$ cat config.mk
export PLATFORM = asap7
export DESIGN_NAME = wishbone_master_arbiter
export DESIGN_NICKNAME = d
export VERILOG_FILES = /design/src/rtl/wb_arb_pkg.sv /design/src/rtl/wb_arb_watchdog.sv /design/src/rtl/wishbone_master_arbiter.sv
export SDC_FILE = /design/constraint.sdc
export NUM_CORES = 1
export LEC_CHECK = 0
export ABC_AREA = 1
export CAP_MARGIN = 20
export CORE_AREA = 0.8 0.8 10.1 10.3
export CORNER = TC
export CTS_CLUSTER_SIZE = 28
export DETAILED_ROUTE_END_ITERATION = 8
export DIE_AREA = 0 0 10.9 11.1
export DONT_BUFFER_PORTS = 1
export GPL_TIMING_DRIVEN = 0
export SYNTH_ARGS = -nofsm -noshare
export SYNTH_HDL_FRONTEND = slang
export SYNTH_SLANG_ARGS = --single-unit
$ cat constraint.sdc
# times in ps, capacitances in fF
create_clock -name clk -period 380 [get_ports clk]
set_clock_uncertainty 10 [all_clocks]
set_input_delay 76 -clock clk [delete_from_list [all_inputs] [get_ports clk]]
set_output_delay 76 -clock clk [all_outputs]
set_load 10 [all_outputs]
$ cat src/rtl/wb_arb_pkg.sv
// Shared definitions for the two-master Wishbone arbiter: state encoding,
// grant codes and the data word returned to a master on a watchdog abort.
package wb_arb_pkg;

    // State codes double as the one-hot grant vector (bit n = master n owns).
    typedef enum logic [1:0] {
        ST_IDLE = 2'b00,
        ST_OWN0 = 2'b01,
        ST_OWN1 = 2'b10
    } state_e;

    localparam logic [1:0] GRANT_NONE = 2'b00;
    localparam logic [1:0] GRANT_M0   = 2'b01;
    localparam logic [1:0] GRANT_M1   = 2'b10;

    // Abort read data; wide enough for any practical bus, sliced by the user.
    localparam int                      MAX_DATA_WIDTH = 256;
    localparam logic [MAX_DATA_WIDTH-1:0] TIMEOUT_DATA = '1;

endpackage

$ cat src/rtl/wb_arb_watchdog.sv
// Wait-state watchdog: counts cycles an owner strobes without an ack and
// raises a one-cycle abort after TIMEOUT_CYCLES such cycles.
module wb_arb_watchdog #(
    parameter int TIMEOUT_CYCLES = 255
) (
    input  logic clk,
    input  logic rst,
    input  logic active_i,   // owner holds cyc & stb and the bus is granted
    input  logic ack_i,      // slave ack for the current beat
    output logic abort_o     // abort cycle in progress
);

    // A zero timeout disables the watchdog; keep at least one counter bit.
    localparam int CW = (TIMEOUT_CYCLES > 0) ? $clog2(TIMEOUT_CYCLES + 1) : 1;
    localparam logic [CW-1:0] LIMIT = CW'(TIMEOUT_CYCLES);

    logic [CW-1:0] cnt_q;
    logic          abort_q;

    // Wait-state counter with saturation and the registered abort pulse.
    always_ff @(posedge clk) begin
        if (rst) begin
            cnt_q   <= '0;
            abort_q <= 1'b0;
        end else if (abort_q || !active_i || ack_i) begin
            cnt_q   <= '0;
            abort_q <= 1'b0;
        end else if (TIMEOUT_CYCLES != 0 && cnt_q == LIMIT) begin
            cnt_q   <= '0;
            abort_q <= 1'b1;
        end else begin
            abort_q <= 1'b0;
            if (cnt_q != '1) begin
                cnt_q <= cnt_q + 1'b1;
            end
        end
    end

    assign abort_o = abort_q;

endmodule

$ cat src/rtl/wishbone_master_arbiter.sv
// Two-master to one-slave Wishbone arbiter: per-cycle locked grant,
// round-robin on ties, watchdog abort of hung transfers.
module wishbone_master_arbiter
    import wb_arb_pkg::*;
#(
    parameter int ADDR_WIDTH     = 32,
    parameter int DATA_WIDTH     = 32,
    parameter int TIMEOUT_CYCLES = 255
) (
    input  logic                  clk,
    input  logic                  rst,
    input  logic                  m0_we_i,
    input  logic                  m0_cyc_i,
    input  logic                  m0_stb_i,
    input  logic [3:0]            m0_sel_i,
    input  logic [ADDR_WIDTH-1:0] m0_adr_i,
    input  logic [DATA_WIDTH-1:0] m0_dat_i,
    output logic [DATA_WIDTH-1:0] m0_dat_o,
    output logic                  m0_ack_o,
    output logic                  m0_int_o,
    input  logic                  m1_we_i,
    input  logic                  m1_cyc_i,
    input  logic                  m1_stb_i,
    input  logic [3:0]            m1_sel_i,
    input  logic [ADDR_WIDTH-1:0] m1_adr_i,
    input  logic [DATA_WIDTH-1:0] m1_dat_i,
    output logic [DATA_WIDTH-1:0] m1_dat_o,
    output logic                  m1_ack_o,
    output logic                  m1_int_o,
    output logic                  s_we_o,
    output logic                  s_cyc_o,
    output logic                  s_stb_o,
    output logic [3:0]            s_sel_o,
    output logic [ADDR_WIDTH-1:0] s_adr_o,
    output logic [DATA_WIDTH-1:0] s_dat_o,
    input  logic [DATA_WIDTH-1:0] s_dat_i,
    input  logic                  s_ack_i,
    input  logic                  s_int_i,
    output logic [1:0]            grant_o,
    output logic                  timeout_o
);

    state_e state_q;
    logic   last_owner_q;   // 1 after reset so master 0 wins the first tie
    logic   abort;

    logic   own_cyc;
    logic   own_stb;
    logic   own_ack;
    logic [DATA_WIDTH-1:0] own_dat;

    // Ownership FSM: grant held for the whole cyc, handover without a bubble.
    always_ff @(posedge clk) begin
        if (rst) begin
            state_q      <= ST_IDLE;
            last_owner_q <= 1'b1;
        end else begin
            unique case (state_q)
                ST_IDLE: begin
                    if (m0_cyc_i && m1_cyc_i) begin
                        state_q <= last_owner_q ? ST_OWN0 : ST_OWN1;
                    end else if (m0_cyc_i) begin
                        state_q <= ST_OWN0;
                    end else if (m1_cyc_i) begin
                        state_q <= ST_OWN1;
                    end
                end
                ST_OWN0: begin
                    if (!m0_cyc_i) begin
                        last_owner_q <= 1'b0;
                        state_q      <= m1_cyc_i ? ST_OWN1 : ST_IDLE;
                    end
                end
                ST_OWN1: begin
                    if (!m1_cyc_i) begin
                        last_owner_q <= 1'b1;
                        state_q      <= m0_cyc_i ? ST_OWN0 : ST_IDLE;
                    end
                end
                default: state_q <= ST_IDLE;
            endcase
        end
    end

    // Route the owner's request to the slave port; idle drives zeros.
    always_comb begin
        own_cyc = 1'b0;
        own_stb = 1'b0;
        s_we_o  = 1'b0;
        s_sel_o = '0;
        s_adr_o = '0;
        s_dat_o = '0;
        if (state_q == ST_OWN0) begin
            own_cyc = m0_cyc_i;
            own_stb = m0_stb_i;
            s_we_o  = m0_we_i;
            s_sel_o = m0_sel_i;
            s_adr_o = m0_adr_i;
            s_dat_o = m0_dat_i;
        end else if (state_q == ST_OWN1) begin
            own_cyc = m1_cyc_i;
            own_stb = m1_stb_i;
            s_we_o  = m1_we_i;
            s_sel_o = m1_sel_i;
            s_adr_o = m1_adr_i;
            s_dat_o = m1_dat_i;
        end
    end

    // The abort cycle masks the slave handshake and substitutes its own reply.
    assign s_cyc_o = own_cyc & ~abort;
    assign s_stb_o = own_stb & ~abort;
    assign own_ack = abort ? 1'b1 : s_ack_i;
    assign own_dat = abort ? TIMEOUT_DATA[DATA_WIDTH-1:0] : s_dat_i;

    assign m0_ack_o = (state_q == ST_OWN0) ? own_ack : 1'b0;
    assign m0_dat_o = (state_q == ST_OWN0) ? own_dat : '0;
    assign m1_ack_o = (state_q == ST_OWN1) ? own_ack : 1'b0;
    assign m1_dat_o = (state_q == ST_OWN1) ? own_dat : '0;

    assign m0_int_o  = s_int_i;
    assign m1_int_o  = s_int_i;
    assign grant_o   = state_q;
    assign timeout_o = abort;

    wb_arb_watchdog #(
        .TIMEOUT_CYCLES (TIMEOUT_CYCLES)
    ) u_watchdog (
        .clk      (clk),
        .rst      (rst),
        .active_i ((state_q != ST_IDLE) & own_cyc & own_stb),
        .ack_i    (s_ack_i),
        .abort_o  (abort)
    );

endmodule

==> results of run 1 <==
metal layers:
metal | routed length (µm) | track usage, % | vias up
M7 | 0 | 0 | -
M6 | 0 | 0 | 0
M5 | 191 | 8.55 | 0
M4 | 370 | 15.9 | 204
M3 | 418 | 16.9 | 442
M2 | 370 | 22.5 | 1322
M1 | - | - | 940
flip-flops by register name (all words and copies together), names as in the netlist:
register and count:
grant_o 2, u_watchdog.abort_o 1, u_watchdog.cnt_q 8, last_owner_q 1
worst paths after layout:
check	start	end	slack [ps]	depth (start not counted)
worst max-delay path	grant_o[0]$_SDFFE_PP0P_	s_adr_o[17]	8	6
worst min-delay path	rst	grant_o[0]$_SDFFE_PP0P_	12	1
worst max register to register	grant_o[0]$_SDFFE_PP0P_	u_watchdog.cnt_q[2]$_SDFFE_PP0P_	97	6
worst min register to register	u_watchdog.cnt_q[7]$_SDFFE_PP0P_	u_watchdog.abort_o$_SDFF_PP0_	54	1
logic make-up after synthesis:
| family | share of synthesized area [%] |
|---|---|
| AO/OA/AOI/OAI | 57.6 |
| buffers and inverters | 11.7 |
| flip-flops | 11.7 |
| XOR/XNOR | 2.15 |
| AND/OR/NAND/NOR | 16.8 |
timing repair:
item,CTS,global route
resized for setup,39,28
pin swaps,2,37
setup endpoints to repair,93,110
cells in the mapped netlist (2+ instances only):
cell type	n
NOR2x1	8
NAND3x1	5
OA21x2	67
NOR3x1	10
AOI21x1	7
NAND2x1	9
AO21x1	3
AO22x1	69
NAND3x2	2
BUFx2	31
XOR2x2	3
INVx1	10
BUFx12f	2
DFFHQNx1	12
OAI21x1	2
critical path: stages (launching register included):
cell and delay, ps:
DFFHQNx1 63, BUFx12f 27, INVx6 18, NOR2x2 19, BUFx3 32, BUFx3 32, AO22x2 47
per-stage QoR:
stage	total power [mW]	hold slack [ps]	utilization [%]	worst slack, ps	instances
after detailed placement	0.307	54.9	36.3	29.2	318
after global placement	0.307	54.4	36.3	28.3	318
after floorplan	0.290	52.8	-	56.3	248
after CTS	0.339	12.9	37.4	-15.2	322
final	0.344	12.4	38.0	7.93	322
after global routing	0.351	9.89	38.0	-1.14	322
final cells by class:
| cell class | instances | area (µm²) |
|---|---|---|
| Tap cell | 70 | 2.04 |
| Clock buffer | 4 | 0.335 |
| Sequential cell | 12 | 3.50 |
| Inverter | 12 | 0.700 |
| Buffer | 33 | 3.11 |
| Fill cell | 429 | 54.4 |
| Multi-Input combinational cell | 191 | 23.7 |
power by group through the flow:
| stage | Clock, mW | Sequential, mW | Combinational [mW] |
|---|---|---|---|
| after floorplan | 0 | 0.0413 | 0.249 |
| after global placement | 0 | 0.0413 | 0.265 |
| after detailed placement | 0 | 0.0413 | 0.265 |
| after CTS | 0.0258 | 0.0397 | 0.274 |
| after global routing | 0.0273 | 0.0398 | 0.283 |
| final | 0.0258 | 0.0397 | 0.278 |
==> impl_metrics.json, run 1 <==
{
  "core_area_um2": 87.8,
  "power.switching_uw": 235,
  "dp_hpwl_mm": 1.18,
  "peakVddDrop_v": 0.00262,
  "postSynthAreaPerCell_um2": 0.120,
  "syn_area_um2": 29.9,
  "cap_viol_max_count": 0,
  "p_clk_share_pct": 7.5,
  "vias": 2908,
  "cp_max_fo": 10,
  "nNetsFinal": 431,
  "grt_remaining_overflow": 0,
  "ios": 320,
  "die_w_um": 10.9,
  "pwr-share-seq_pct": 11.6,
  "yosys_warnings": 1,
  "grt_start_max_net_pins": 11,
  "rsz0062_at_grt": "true",
  "ys.flop_type": "DFFHQNx1",
  "max-clock-path-buffers": 2,
  "leakagePower_nw": 32.1,
  "placed_area_um2": 31.9,
  "final_cell_mix": "OA21x2, AO22x2, BUFx2",
  "drive_above_1_share_pct": 65.9,
  "power_density_mw_per_mm2": 10300,
  "async_reset_ff_share_pct": 0,
  "cts-buffers-inserted": 3,
  "cts_setup_buffers": 0,
  "wl_per_cell_um": 4.19,
  "rows": 35,
  "start_util_pct": 34.0,
  "synthTopCellsByArea": "AO22x1, OA21x2, DFFHQNx1, BUFx2, NOR3x1",
  "drc": 0,
  "worst_slew_pin_slew_ps": 121,
  "final_common_cell": "OA21x2",
  "io_buffer_count": 0,
  "first_global_vias": 2831,
  "cts_tree": "built",
  "synth_largest_area_cell": "AO22x1",
  "internal_power_uw": 109,
  "die_h_um": 11.1,
  "cts-root-buf": "BUFx2",
  "grt_pass1_wl_mm": 1.82,
  "drt-total-wl_mm": 1.35,
  "finalHoldViolCount": 0,
  "ys_types": 23,
  "setup_violations": 0,
  "min_period_ps": 372,
  "fin_setup_tns_ps": 0,
  "p_comb_share_pct": 81.0,
  "clkSinkCount": 12,
  "fin_crit_sh_pct": 97.9,
  "syn_nets": 426,
  "maxSlewHeadroom_pct": 62.3,
  "track_usage_pct": 12.5,
  "criticalPathCategory": "reg -> out",
  "first_iter_violations": 79,
  "synth-seq-area-share_pct": 11.7,
  "areaGrowthSynthToFinish_pct": 11.7,
  "synth_seq_cells": 12,
  "gp_congestion": 0.594,
  "cts_hold_buf": 0,
  "start_kind": "register",
  "ant_nets": 0,
  "endpoint_kind": "output pin",
  "clk_pin_slew_worst_paths_ps": 25,
  "synth.top_cell.area_share_pct": 30.3,
  "fmax_mhz": 2690,
  "worstSkewPairLatency_ps": 42,
  "final_cell_area_um2": 33.3,
  "firstDrtPassIters": 4,
  "antenna_cells": 0,
  "die_area_um2": 121,
  "via_per_inst": 9.03,
  "arrival_ps": 286,
  "sw_frac_of_total_pct": 68.2,
  "required_ps": 294,
  "drv_slew": 0,
  "htree_levels": 1,
  "status": "complete, no violations",
  "min_path_type": "in -> reg",
  "syn_inst": 248
}
No activity file was read; power rests on OpenSTA's default activity.
==> inputs of run 2 (changes only) <==
CORE_AREA = unset   (was 0.8 0.8 10.1 10.3)
CORE_MARGIN = 0.75   (was unset)
CORE_UTILIZATION = 30   (was unset)
DIE_AREA = unset   (was 0 0 10.9 11.1)
==> impl_metrics.json, run 2 (synthesis results as in run 1) <==
{
  "start_util_pct": 30.9,
  "drv_slew": 0,
  "min_path_type": "in -> reg",
  "whs_path_depth": 1,
  "htree_levels": 1,
  "r2r-start": "grant_o[1]$_SDFFE_PP0P_",
  "fin_crit_sh_pct": 96.7,
  "final_common_cell": "OA21x2",
  "dp_hpwl_mm": 1.17,
  "worstSkewPairLatency_ps": 41,
  "reg2reg_to": "u_watchdog.cnt_q[4]$_SDFFE_PP0P_",
  "critPathMaxStageDelay_ps": 62,
  "fin_setup_tns_ps": 0,
  "drt-total-wl_mm": 1.32,
  "reg2reg_slack_ps": 103,
  "largest_register_ffs": 8,
  "reg2regPathDepth": 6,
  "rsz0062_at_grt": "false",
  "drt-m2-wl_um": 348,
  "cts-buffers-inserted": 3,
  "fmax_mhz": 2720,
  "max-clock-path-buffers": 2,
  "worstHoldEndpoint": "grant_o[1]$_SDFFE_PP0P_",
  "p_comb_share_pct": 82.1,
  "worst_slew_pin_slew_ps": 118,
  "areaGrowthSynthToFinish_pct": 11.3,
  "drc": 0,
  "maxSlewHeadroom_pct": 63.2,
  "pwr-share-seq_pct": 11.9,
  "wl_m3_um": 438,
  "ios": 320,
  "grt_start_max_net_pins": 11,
  "rows": 36,
  "track_usage_pct": 11.4,
  "regMostFlops": "u_watchdog.cnt_q",
  "fin_hold_ws_ps": 14.4,
  "post-place-ws_ps": 30.9,
  "internal_power_uw": 105,
  "wl_per_cell_um": 4.08,
  "cpMaxStageDelayCell": "DFFHQNx1",
  "crit_chain": "BUFx12f -> INVx6 -> NOR2x2 -> BUFx3 -> BUFx3 -> AO22x2",
  "totalPowerFinal_uw": 335,
  "clk_pin_slew_worst_paths_ps": 22,
  "grt_remaining_overflow": 0,
  "finalHoldViolCount": 0,
  "via_per_inst": 8.80,
  "power_density_mw_per_mm2": 10100,
  "io_buffer_count": 0,
  "antenna_cells": 0,
  "clkSinkCount": 12,
  "cts-root-buf": "BUFx2",
  "required_ps": 294,
  "fin_ws_ps": 12.5,
  "final_cell_area_um2": 33.2,
  "setup_violations": 0,
  "cts_setup_buffers": 0,
  "cts_tree": "built",
  "die_h_um": 11.5,
  "cpMostUsedCell": "BUFx3",
  "placed_area_um2": 32.0,
  "criticalPathCategory": "reg -> out",
  "status": "complete, no violations",
  "cp_max_fo": 10,
  "power.switching_uw": 230,
  "sw_frac_of_total_pct": 68.8,
  "leakagePower_nw": 31.9,
  "grt_pass1_wl_mm": 1.84,
  "cts_hold_buf": 0,
  "ant_nets": 0,
  "firstDrtPassIters": 3,
  "drive_above_1_share_pct": 65.7,
  "p_clk_share_pct": 6.0,
  "m4_length_um": 312,
  "final_cell_mix": "OA21x2, AO22x2, AO22x1",
  "arrival_ps": 281,
  "first_global_vias": 2925,
  "core_area_um2": 96.6,
  "min_from": "rst",
  "first_iter_violations": 39,
  "vias": 2841,
  "peakVddDrop_v": 0.00292,
  "endpoint_kind": "output pin",
  "die_w_um": 11.5,
  "start_kind": "register",
  "die_area_um2": 132,
  "nNetsFinal": 431,
  "gp_congestion": 0.585,
  "cap_viol_max_count": 0,
  "min_period_ps": 367
}
-- run 2: worst max-delay path: cells and delay by family, from the launching register on --
family,cells,cell delay (ps)
buf+inv,4,107
simple gates,1,19
compound gates,1,47
flops,1,62
-- run 2: layer usage --
layer | GRT usage [%] | vias up | share of wire (%)
M1 | - | 940 | -
M2 | 19.5 | 1279 | 26
M3 | 16.2 | 388 | 33
M4 | 12.5 | 228 | 24
M5 | 9.76 | 2 | 16
M6 | 0.481 | 4 | 0.45
M7 | 0 | - | 0
-- run 2: power groups by stage --
stage / combinational (mW) / clock (mW) / sequential, mW
2_1_floorplan: 0.249 / 0 / 0.0413
3_3_place_gp: 0.263 / 0 / 0.0413
3_5_place_dp: 0.263 / 0 / 0.0413
4_1_cts: 0.270 / 0.0203 / 0.0398
5_1_grt: 0.280 / 0.0220 / 0.0398
6_report: 0.275 / 0.0200 / 0.0398
-- run 2: what timing repair did --
item | 4_1_cts | 5_1_grt
setup endpoints to repair | 91 | 111
pin swaps | 2 | 28
resized for setup | 32 | 36
-- run 2: how the worst max path moves through the flow --
| stage | startpoint | endpoint | slack (ps) | depth (start not counted) |
|---|---|---|---|---|
| finish | grant_o[0]$_SDFFE_PP0P_ | s_adr_o[2] | 13 | 6 |
| global route | grant_o[0]$_SDFFE_PP0P_ | s_adr_o[2] | 0.5 | 6 |
| CTS | grant_o[0]$_SDFFE_PP0P_ | s_dat_o[28] | -15 | 6 |
| detailed placement | grant_o[1]$_SDFFE_PP0P_ | s_adr_o[2] | 31 | 6 |
| global placement | grant_o[1]$_SDFFE_PP0P_ | s_adr_o[2] | 32 | 6 |
| floorplan | grant_o[1]$_SDFFE_PP0P_ | s_adr_o[0] | 56 | 6 |
-- run 2: cell type report --
class	count	area, µm²
Multi-Input combinational cell	191	23.7
Buffer	33	3.05
Tap cell	72	2.10
Inverter	12	0.700
Clock buffer	3	0.219
Fill cell	460	63.4
Sequential cell	12	3.50
-- run 2: stage by stage --
stage,utilization (%),cells
after floorplan,-,248
after global placement,33.1,320
after detailed placement,33.1,320
after CTS,33.8,323
after global routing,34.4,323
final,34.4,323
==> inputs of run 3 (changes only) <==
CORE_AREA = 1 1 10 10.2   (was unset)
CORE_MARGIN = unset   (was 0.75)
CORE_UTILIZATION = unset   (was 30)
DIE_AREA = 0 0 11 11.2   (was unset)
SLEW_MARGIN = 20   (was unset)
==> impl_metrics.json, run 3 (synthesis results as in run 1) <==
{
  "final_util_pct": 41.5,
  "firstDrtPassIters": 4,
  "final_common_cell": "OA21x2",
  "setup_violations": 0,
  "worstSkewPairLatency_ps": 42,
  "max-clock-path-buffers": 2,
  "grt_start_max_net_pins": 11,
  "cts_hold_buf": 0,
  "gp_congestion": 0.623,
  "cap_viol_max_count": 0,
  "first_iter_violations": 46,
  "fin_crit_sh_pct": 97.4,
  "power_density_mw_per_mm2": 10400,
  "grt_pass1_wl_mm": 1.84,
  "criticalPathCategory": "reg -> out",
  "io_buffer_count": 0,
  "placed_area_um2": 31.8,
  "final_cell_mix": "OA21x2, AO22x2, AO22x1",
  "ios": 320,
  "start_kind": "register",
  "clk_pin_slew_worst_paths_ps": 24,
  "fmax_mhz": 2700,
  "finalHoldViolCount": 0,
  "grt_remaining_overflow": 0,
  "start_util_pct": 37.4,
  "areaGrowthSynthToFinish_pct": 11.0,
  "antenna_cells": 0,
  "dp_hpwl_mm": 1.22,
  "final_cell_count_no_fill": 318,
  "cts-buffers-inserted": 3,
  "drv_slew": 0,
  "cp_max_fo": 10,
  "crit_chain": "BUFx12f -> INVx6 -> NOR2x2 -> BUFx3 -> BUFx3 -> AO22x2",
  "drt-total-wl_mm": 1.38,
  "rows": 33,
  "status": "complete, no violations",
  "core_area_um2": 79.9,
  "nNetsFinal": 431,
  "drc": 0,
  "cp_num_buf_inv": 4,
  "endpoint_kind": "output pin",
  "peakVddDrop_v": 0.00192,
  "maxSlewHeadroom_pct": 62.7,
  "cts_tree": "built",
  "cpMaxStageDelayCell": "DFFHQNx1",
  "die_h_um": 11.2,
  "critPathTopFamily": "buffers and inverters",
  "min_period_ps": 370,
  "drive_above_1_share_pct": 65.5,
  "die_area_um2": 123,
  "leakagePower_nw": 32.1,
  "via_per_inst": 9.15,
  "ant_nets": 0,
  "required_ps": 294,
  "vias": 2911,
  "first_global_vias": 2801,
  "critPathMaxStageDelay_ps": 62,
  "track_usage_pct": 12.5,
  "rsz0062_at_grt": "false",
  "die_w_um": 11,
  "arrival_ps": 284,
  "wl_per_cell_um": 4.33,
  "cts-root-buf": "BUFx2",
  "worst_slew_pin_slew_ps": 119,
  "dp_cells": 314,
  "totalPowerFinal_uw": 344,
  "largest_register_ffs": 8,
  "cpMostUsedCell": "BUFx3",
  "clkSinkCount": 12,
  "regMostFlops": "u_watchdog.cnt_q",
  "min_path_type": "in -> reg",
  "final_cell_area_um2": 33.2,
  "htree_levels": 1
}
==> run 3: path summary, 6_finish.rpt <==
check / from / end / slack [ps] / cells past startpoint
setup / recovery: grant_o[0]$_SDFFE_PP0P_ / s_dat_o[21] / 10 / 6
setup reg to reg: grant_o[1]$_SDFFE_PP0P_ / u_watchdog.abort_o$_SDFF_PP0_ / 103 / 6
hold reg to reg: u_watchdog.cnt_q[7]$_SDFFE_PP0P_ / u_watchdog.abort_o$_SDFF_PP0_ / 53 / 1
hold / removal: rst / grant_o[1]$_SDFFE_PP0P_ / 13 / 1
==> run 3: cell type report <==
cell class | count | area, µm²
Fill cell | 413 | 46.7
Multi-Input combinational cell | 191 | 23.6
Sequential cell | 12 | 3.50
Buffer | 33 | 3.09
Tap cell | 66 | 1.92
Inverter | 12 | 0.700
Clock buffer | 4 | 0.335
==> run 3: power by group <==
group,internal [mW],leakage [nW],switching (mW)
Sequential,0.0388,2.63,0.000902
Clock,0.0129,0.341,0.0130
Combinational,0.0578,29.1,0.220
Total,0.110,32.1,0.234
==> run 3: worst register-to-register path: cells and delay by family (launching register included) <==
family / cells / stage delay [ps]
AOI/OAI and AO/OA: 1 / 48
buffers and inverters: 2 / 41
and+or+nand+nor: 3 / 109
DFF: 1 / 63
==> run 3: metrics by stage <==
stage | setup slack, ps | TNS [ps] | hold slack (ps)
after floorplan | 56.3 | 0 | 52.8
after global placement | 31.2 | 0 | 54.5
after detailed placement | 30.3 | 0 | 55.2
after CTS | -19.0 | -195 | 13.0
after global routing | 0.512 | 0 | 10.1
final | 9.96 | 0 | 12.6
==> run 3: layer usage <==
| layer | vias up | share of wire, % | GRT usage (%) | wire length, µm |
|---|---|---|---|---|
| M5 | 8 | 16 | 9.48 | 216 |
| M7 | - | 0 | 0 | 0 |
| M4 | 207 | 26 | 14.6 | 358 |
| M1 | 940 | - | - | - |
| M6 | 6 | 0.94 | 1.24 | 13 |
| M3 | 411 | 31 | 17.1 | 420 |
| M2 | 1339 | 27 | 22.0 | 367 |
==> run 3: what timing repair did <==
item	CTS	global route
endpoints found under the setup margin	80	110
pin swaps	0	21
setup buffers	0	0
hold endpoints to repair	0	0
gates resized for setup	43	25
